File: src/rtl/uart_tx_sched_if.sv
// Bundle of the two requester handshakes, the uart_tx drive lines and status flags.
// "slave" is the scheduler's view; "master" is the requester/transmitter side.
interface uart_tx_sched_if;
  logic       req0;
  logic [7:0] data0;
  logic       grant0;
  logic       req1;
  logic [7:0] data1;
  logic       grant1;
  logic [7:0] tx_in;
  logic       tx_send;
  logic       tx_done;
  logic       busy;
  logic       err;

  modport slave (
    input  req0, data0, req1, data1, tx_done,
    output grant0, grant1, tx_in, tx_send, busy, err
  );

  modport master (
    output req0, data0, req1, data1, tx_done,
    input  grant0, grant1, tx_in, tx_send, busy, err
  );
endinterface

File: src/rtl/uart_tx_sched.sv
// Round-robin sharing of one uart_tx between two byte requesters, with an
// enforced inter-byte gap and a sticky watchdog on a missing tx_done.
module uart_tx_sched #(
  parameter int GAP_CYCLES = 2,
  parameter int TIMEOUT    = 4096
) (
  input  logic             clk,
  input  logic             rst_n,
  uart_tx_sched_if.slave   io_sched
);

  localparam int             TW       = (TIMEOUT > 1) ? $clog2(TIMEOUT) : 1;
  localparam logic [TW-1:0]  TO_LAST  = TW'(TIMEOUT - 1);
  localparam logic [7:0]     GAP_LOAD = 8'(GAP_CYCLES - 1);

  typedef enum logic [1:0] {S_IDLE, S_SEND, S_WAIT, S_GAP} state_t;

  state_t        r_state;
  state_t        w_state_next;
  logic          r_last;
  logic [7:0]    r_tx_in;
  logic [TW-1:0] r_to_cnt;
  logic [7:0]    r_gap_cnt;
  logic          r_err;

  logic          w_any_req;
  logic          w_pick;
  logic          w_expired;
  logic          w_busy;
  logic          w_send;
  logic          w_grant0;
  logic          w_grant1;

  // On a tie the requester not served last wins; r_last resets to 1 so 0 wins first.
  assign w_any_req = io_sched.req0 | io_sched.req1;
  assign w_pick    = (io_sched.req0 && io_sched.req1) ? ~r_last : io_sched.req1;
  assign w_expired = (r_to_cnt == TO_LAST);

  always_ff @(posedge clk) begin
    if (!rst_n) begin
      r_state <= S_IDLE;
    end else begin
      r_state <= w_state_next;
    end
  end

  always_comb begin
    w_state_next = r_state;
    case (r_state)
      S_IDLE: if (w_any_req) w_state_next = S_SEND;
      S_SEND: w_state_next = S_WAIT;
      S_WAIT: if (io_sched.tx_done || w_expired) w_state_next = S_GAP;
      S_GAP:  if (r_gap_cnt == 8'd0) w_state_next = S_IDLE;
      default: w_state_next = S_IDLE;
    endcase
  end

  always_ff @(posedge clk) begin
    if (!rst_n) begin
      r_last    <= 1'b1;
      r_tx_in   <= 8'h00;
      r_to_cnt  <= '0;
      r_gap_cnt <= 8'd0;
      r_err     <= 1'b0;
    end else begin
      case (r_state)
        S_IDLE: begin
          if (w_any_req) begin
            r_tx_in <= w_pick ? io_sched.data1 : io_sched.data0;
            r_last  <= w_pick;
          end
        end
        S_SEND: r_to_cnt <= '0;
        S_WAIT: begin
          // A done arriving in the expiry cycle still counts as a clean completion.
          if (io_sched.tx_done) begin
            r_gap_cnt <= GAP_LOAD;
          end else if (w_expired) begin
            r_err     <= 1'b1;
            r_gap_cnt <= GAP_LOAD;
          end else begin
            r_to_cnt  <= r_to_cnt + TW'(1);
          end
        end
        S_GAP: if (r_gap_cnt != 8'd0) r_gap_cnt <= r_gap_cnt - 8'd1;
        default: ;
      endcase
    end
  end

  // Outputs decode registered state only, so no input reaches an output combinationally.
  always_comb begin
    w_busy   = (r_state != S_IDLE);
    w_send   = (r_state == S_SEND);
    w_grant0 = w_send & ~r_last;
    w_grant1 = w_send &  r_last;
  end

  assign io_sched.busy    = w_busy;
  assign io_sched.tx_send = w_send;
  assign io_sched.grant0  = w_grant0;
  assign io_sched.grant1  = w_grant1;
  assign io_sched.tx_in   = r_tx_in;
  assign io_sched.err     = r_err;

endmodule

File: src/flat_wrapper.sv
// flat-port wrapper written by rule: the top's interface ports become plain ports
module uart_tx_sched_flat 
#(
  parameter int GAP_CYCLES = 2,
  parameter int TIMEOUT    = 4096
)
  (clk, rst_n, io_sched_req0, io_sched_data0, io_sched_req1, io_sched_data1, io_sched_tx_done, io_sched_grant0, io_sched_grant1, io_sched_tx_in, io_sched_tx_send, io_sched_busy, io_sched_err);
  uart_tx_sched_if io_sched_i ();
  input  logic clk;
  input  logic rst_n;
  input wire logic [$bits(io_sched_i.req0)-1:0] io_sched_req0;
  input wire logic [$bits(io_sched_i.data0)-1:0] io_sched_data0;
  input wire logic [$bits(io_sched_i.req1)-1:0] io_sched_req1;
  input wire logic [$bits(io_sched_i.data1)-1:0] io_sched_data1;
  input wire logic [$bits(io_sched_i.tx_done)-1:0] io_sched_tx_done;
  output wire logic [$bits(io_sched_i.grant0)-1:0] io_sched_grant0;
  output wire logic [$bits(io_sched_i.grant1)-1:0] io_sched_grant1;
  output wire logic [$bits(io_sched_i.tx_in)-1:0] io_sched_tx_in;
  output wire logic [$bits(io_sched_i.tx_send)-1:0] io_sched_tx_send;
  output wire logic [$bits(io_sched_i.busy)-1:0] io_sched_busy;
  output wire logic [$bits(io_sched_i.err)-1:0] io_sched_err;
  assign io_sched_i.req0 = io_sched_req0;
  assign io_sched_i.data0 = io_sched_data0;
  assign io_sched_i.req1 = io_sched_req1;
  assign io_sched_i.data1 = io_sched_data1;
  assign io_sched_i.tx_done = io_sched_tx_done;
  assign io_sched_grant0 = io_sched_i.grant0;
  assign io_sched_grant1 = io_sched_i.grant1;
  assign io_sched_tx_in = io_sched_i.tx_in;
  assign io_sched_tx_send = io_sched_i.tx_send;
  assign io_sched_busy = io_sched_i.busy;
  assign io_sched_err = io_sched_i.err;
  uart_tx_sched #(.GAP_CYCLES(GAP_CYCLES), .TIMEOUT(TIMEOUT)) u_core (.clk(clk), .rst_n(rst_n), .io_sched(io_sched_i));
endmodule
File: config.mk
export PLATFORM = ihp-sg13g2
export DESIGN_NAME = uart_tx_sched_flat
export DESIGN_NICKNAME = d
export VERILOG_FILES = /design/src/rtl/uart_tx_sched_if.sv /design/src/rtl/uart_tx_sched.sv /design/src/flat_wrapper.sv
export SDC_FILE = /design/constraint.sdc
export NUM_CORES = 1
export LEC_CHECK = 0
export ABC_AREA = 0
export BUFFER_PORTS_ARGS = -buffer_cell sg13g2_buf_2
export CAP_MARGIN = 20
export CORE_MARGIN = 20
export CORE_UTILIZATION = 55
export DETAILED_ROUTE_END_ITERATION = 6
export GPL_ROUTABILITY_DRIVEN = 0
export HOLD_SLACK_MARGIN = 0.02
export PLACE_DENSITY = 0.79
export SYNTH_ARGS = -nofsm -noshare
export SYNTH_HDL_FRONTEND = slang
export SYNTH_SLANG_ARGS = --single-unit
File: constraint.sdc
create_clock -name clk -period 1.5 [get_ports clk]
set_input_delay 0.15 -clock clk [delete_from_list [all_inputs] [get_ports clk]]
set_output_delay 0.15 -clock clk [all_outputs]
set_load 0.01 [all_outputs]
==> results of run 1 <==
==> where the power goes <==
part           switching (mW)  internal, mW  total, mW
clock network           0.191         0.219      0.410
registers              0.0172          1.19       1.21
logic                   0.122        0.0812      0.203
total                   0.331          1.49       1.82
==> logic make-up after synthesis <==
logic type             Yosys count
AOI/OAI and AO/OA               61
muxes                           11
DFF                             32
and+or+nand+nor                 99
other                            1
buffers and inverters           19
==> layer usage <==
| metal | global-route usage (%) | share of wire [%] | vias to the layer above |
|---|---|---|---|
| Metal5 | 0 | 0 | - |
| Metal4 | 0 | 2.4 | 0 |
| Metal3 | 10.1 | 42 | 35 |
| Metal2 | 17.6 | 55 | 769 |
| Metal1 | - | - | 938 |
==> cells in the final DEF (no fill, tap or decap), types with 2 or more instances in the layout <==
cell	instances
or2_1	4
and2_1	6
buf_2	33
nand4_1	2
nor4_1	4
inv_1	11
mux2_1	11
o21ai_1	25
nand3b_1	3
a21oi_1	30
nor4_2	2
tiehi	32
nor3_1	10
nand3_1	9
buf_4	9
dfrbpq_1	32
nor2_1	18
nor2b_1	4
buf_1	16
a21o_1	3
nand2_1	28
nand2b_1	5
a22oi_1	2
==> cells in the mapped netlist, types with 2 or more instances <==
cell,n
and2_1,6
nor2b_1,4
nor3_1,10
nor4_2,2
nand2_1,28
nand4_1,2
o21ai_1,25
a22oi_1,2
buf_1,7
nor4_1,4
mux2_1,11
nand3b_1,3
nor2_1,18
a21oi_1,30
a21o_1,3
or2_1,4
inv_1,11
dfrbpq_1,32
nand3_1,9
nand2b_1,5
==> registers in the layout, summed over array words and instances (netlist names) <==
register / flops
u_core.r_last: 1
u_core.r_state: 2
u_core.io_sched.err: 1
u_core.r_to_cnt: 12
u_core.io_sched.tx_in: 8
u_core.r_gap_cnt: 8
==> final cells by class <==
type / instances / area [µm²]
tie: 32 / 232
sequential: 32 / 1570
fill: 294 / 1530
inverter: 11 / 59.9
multi-input combinational: 171 / 1650
timing repair buffer: 49 / 415
clock buffer: 9 / 131
==> worst paths after layout <==
| path | startpoint | slack, ps | depth (start not counted) | to |
|---|---|---|---|---|
| min reg2reg | u_core.io_sched.err | 290 | 2 | u_core.io_sched.err |
| max | u_core.r_to_cnt[1] | 120 | 5 | u_core.r_to_cnt[10] |
| max reg2reg | u_core.r_to_cnt[1] | 120 | 5 | u_core.r_to_cnt[10] |
| min | rst_n | 150 | 3 | u_core.r_gap_cnt[0] |
==> worst min-delay path: cells and delay by family <==
kind | cells | cell delay (ps)
compound gates | 2 | 80
buf+inv | 1 | 100
==> through the flow <==
step           worst slack (ps)  cell area, µm²
2_1_floorplan               317            3590
3_3_place_gp                222            3930
3_5_place_dp                165            3930
4_1_cts                     155            4060
5_1_grt                    14.4            4060
6_report                    123            4060
==> results.toml, run 1 <==
[run_status]
run_status = "completed"

[floorplanning]
placementRows = 19
fp.dieH_um = 118
nWellTaps = 0
core_area_mm2 = 0.00558
boundaryPins = 34
die_w_um = 118
start_util_pct = 60.2
die-area_mm2 = 0.0140

[timing]
slew_headroom_pct = 86.8
fmax_mhz = 726
tightest_slew_ps = 331
hold_ws_ps = 148
rsz0062_at_grt = "false"
drv_fanout = 0
setup_viol = 0
finalCriticalPeriod_ps = 1380
finClkSkew_ps = 3.60
hold_viol_final = 0
timing.final.crit_share_pct = 91.8
setup_tns_ps = 0
finalMaxSlewViolations = 0

[cells_and_area]
nNetsFinal = 327
final_cell_count_no_fill = 304
fin_util_pct = 72.6
area_growth_pct = 20.7
drive_gt1_share_pct = 15.1
n_antenna_cell = 0

[logic_synthesis]
synth.area.mux_share_pct = 5.94
synth_cells = 223
synth_top_area_share_pct = 46.7
synth-seq-cells = 32
synth_flop_cell = "dfrbpq_1"
synthSimpleGateAreaFrac_pct = 26.1
synth.distinct_cells = 27
synth_compound_area_share_pct = 17.1
synth_xor_area_share_pct = 0
yosysWarnings = 1
synth_comb_area_leader = "simple AND/OR/NAND/NOR gates"
synth_area_leader_cell = "dfrbpq_1"
synthTopCellsByArea = "dfrbpq_1 (47%), a21oi_1 (8.1%), o21ai_1 (6.7%)"
avgSynthCellArea_um2 = 15.1
ys_seq_area_share_pct = 46.7
synthesis.area_mm2 = 0.00336

[clocking]
cts_num_sinks = 32
clockRootBuffer = "buf_4"
cts_tree = "built"
ctsResizeCount = 0
cts_buffer_depth = 2
numCtsBuffers = 9
ctsHoldBuffers = 0
cts_setup_buffers = 0
clk_latency_ps = 220
cts.clk_slew.worst_paths_ps = 40
htree_levels = 3

[route]
dr.pass1.iters = 4
metal2_length_um = 3540
ant_nets = 0
vias = 1742
first_iter_violations = 118
wire_per_inst_um = 21.0
wl_metal3_um = 2690
drc = 0
drt-total-wl_um = 6390
wl_metal4_um = 155
vias_per_cell = 5.73

[setup_path]
worstSetupStartpointType = "register"
path_buf_inv = 0
end_kind = "register"
cpPeakStageDelay_ps = 290
crit_family = "simple AND/OR/NAND/NOR gates"
cp.arrival_ps = 1470
crit_type = "reg2reg"
crit_path_cell_trace = "nand4_1 > or2_2 > nor3_1 > nand3b_1 > a21oi_1"
critPathMaxFanout = 7
cp_slowest_cell = "nor3_1"
crit_required_ps = 1590

[global_route]
overflow = 0
grt_pass1_wl_um = 10300
grt_pass1_vias = 1746
grt_start_max_net_pins = 9
antenna_found_initial = 0
grt_usage_pct = 6.68

[pwr]
power_mw = 1.82
ir_worst_vdd_v = 0.00412
power_density_mw_per_mm2 = 450
p_leak_nw = 109

[place]
post-dp-hpwl_um = 4980
placed_cells = 295
portBuffers = 33

[min_path]
min_path_type = "in2reg"

[job]
maxCapViolations = 0
No activity file was read; power rests on OpenSTA's default activity.
==> run 2: changes to the inputs <==
CORE_UTILIZATION = 50   (was 55)
PLACE_DENSITY = 0.73   (was 0.79)
==> run 2 against run 1 <==
Combinational power barely moved. Global-route usage down 0.62 points. Utilization is 6.9 points lower. Power decreased by 0.59%. Clock power fell by 1%. Sequential power is essentially flat. Cell area about the same. Worst hold slack got worse by 5.6 ps. Maximum frequency decreased by 0.97%. Register-to-register slack barely moved. Via count shrank 3.0%. Critical path depth unchanged. Critical path type unchanged.
==> results.toml, run 2 (same netlist as run 1, synthesis figures left out) <==
[route]
drt-total-wl_um = 6180
vias = 1690
drc = 0
dr.pass1.iters = 4
wire_per_inst_um = 20.3
ant_nets = 0
first_iter_violations = 85
vias_per_cell = 5.56

[place]
post-dp-hpwl_um = 4850
portBuffers = 33

[timing]
timing.final.crit_share_pct = 92.7
hold_ws_ps = 143
tightest_slew_ps = 342
rsz0062_at_grt = "false"
hold_viol_final = 0
finalCriticalPeriod_ps = 1390
fmax_mhz = 719
setup_tns_ps = 0
drv_fanout = 0
finalMaxSlewViolations = 0
slew_headroom_pct = 86.4
setup_viol = 0
finClkSkew_ps = 5.35

[min_path]
whs_path_depth = 3
min_from = "rst_n"
hold-path-endpoint = "u_core.r_gap_cnt[5]"
min_path_type = "in2reg"

[setup_path]
reg2reg_to = "u_core.r_to_cnt[9]"
worstSetupStartpointType = "register"
crit_family = "simple AND/OR/NAND/NOR gates"
critPathMaxFanout = 7
end_kind = "register"
crit_path_cell_trace = "nand4_1 > or2_2 > nor3_1 > nor2b_1 > o21ai_1"
rr_startpoint = "u_core.r_to_cnt[1]"
cpPeakStageDelay_ps = 300
cp_slowest_cell = "nor3_1"
crit_type = "reg2reg"
crit_required_ps = 1600
rrSetupSlack_ps = 110
cp.arrival_ps = 1490
path_buf_inv = 0
r2r_cells = 5

[floorplanning]
start_util_pct = 54.5
nWellTaps = 0
core_area_mm2 = 0.00617
die_w_um = 122
boundaryPins = 34
die-area_mm2 = 0.0149
placementRows = 20
fp.dieH_um = 122

[cells_and_area]
nNetsFinal = 327
mostFrequentLayoutCell = "buf_2"
drive_gt1_share_pct = 15.5
area_growth_pct = 20.8
largest_register_ffs = 12
n_antenna_cell = 0
largest_register = "u_core.r_to_cnt"
fin_util_pct = 65.8
final_cell_mix = "buf_2 (34), dfrbpq_1 (32), tiehi (32), a21oi_1 (30), nand2_1 (28)"

[pwr]
ir_worst_vdd_v = 0.00388
p_comb_share_pct = 11.0
power_density_mw_per_mm2 = 447
p_leak_nw = 146
clkPwrFrac_pct = 22.3
power_mw = 1.81
p_int_mw = 1.49
seqPwrFrac_pct = 66.7
p_sw_share_pct = 17.6
p_sw_uw = 319

[global_route]
grt_start_max_net_pins = 9
grt_usage_pct = 6.07
overflow = 0
grt_pass1_wl_um = 9710
antenna_found_initial = 0
grt_pass1_vias = 1686

[job]
maxCapViolations = 0

[run_status]
run_status = "completed"

[clocking]
htree_levels = 3
ctsHoldBuffers = 0
cts_tree = "built"
cts.clk_slew.worst_paths_ps = 40
cts_buffer_depth = 2
clk_latency_ps = 220
numCtsBuffers = 9
cts_setup_buffers = 0
cts_num_sinks = 32
ctsResizeCount = 0
clockRootBuffer = "buf_4"
==> run 2: per-stage QoR <==
stage	std cells	setup slack [ps]	area [µm²]
floorplan	254	317	3590
global placement	295	214	3930
detailed placement	295	152	3930
CTS	304	132	4060
global route	304	26.8	4060
finish	304	110	4060
==> run 2: how the worst max path moves through the flow <==
stage	from	end	slack (ps)	cells after the start
floorplan	u_core.r_to_cnt[0]	u_core.r_gap_cnt[0]	320	6
global placement	u_core.r_to_cnt[1]	u_core.r_to_cnt[10]	210	5
detailed placement	u_core.r_to_cnt[1]	u_core.r_to_cnt[9]	150	5
CTS	u_core.r_to_cnt[1]	u_core.r_to_cnt[9]	130	5
global route	u_core.r_to_cnt[1]	u_core.r_to_cnt[1]	30	6
finish	u_core.r_to_cnt[1]	u_core.r_to_cnt[9]	110	5
==> run 2: layout make-up <==
| cell class | instances | area, µm² |
|---|---|---|
| inverters | 11 | 59.9 |
| flip-flops and latches | 32 | 1570 |
| fillers | 336 | 2110 |
| repair buffers | 49 | 417 |
| multi-input cells | 171 | 1650 |
| tie cells | 32 | 232 |
| clock buffers | 9 | 131 |
==> run 2: tightest hold or removal path: stages <==
cell     delay, ps
buf_2          100
o21ai_1         50
a21oi_1         30
==> run 2: power groups by stage <==
| stage | sequential, mW | clock, mW | combinational, mW |
|---|---|---|---|
| 6_report | 1.21 | 0.404 | 0.200 |
| 5_1_grt | 1.21 | 0.458 | 0.223 |
| 4_1_cts | 1.21 | 0.418 | 0.201 |
| 3_5_place_dp | 1.22 | 0 | 0.200 |
| 3_3_place_gp | 1.22 | 0 | 0.201 |
| 2_1_floorplan | 1.22 | 0 | 0.120 |
==> run 2: per-layer routing <==
layer	share of wire [%]	up-vias	track usage [%]	wire (µm)
Metal1	-	938	-	-
Metal2	55	723	15.6	3410
Metal3	42	29	9.38	2620
Metal4	2.5	0	0.0651	153
Metal5	0	-	0	0
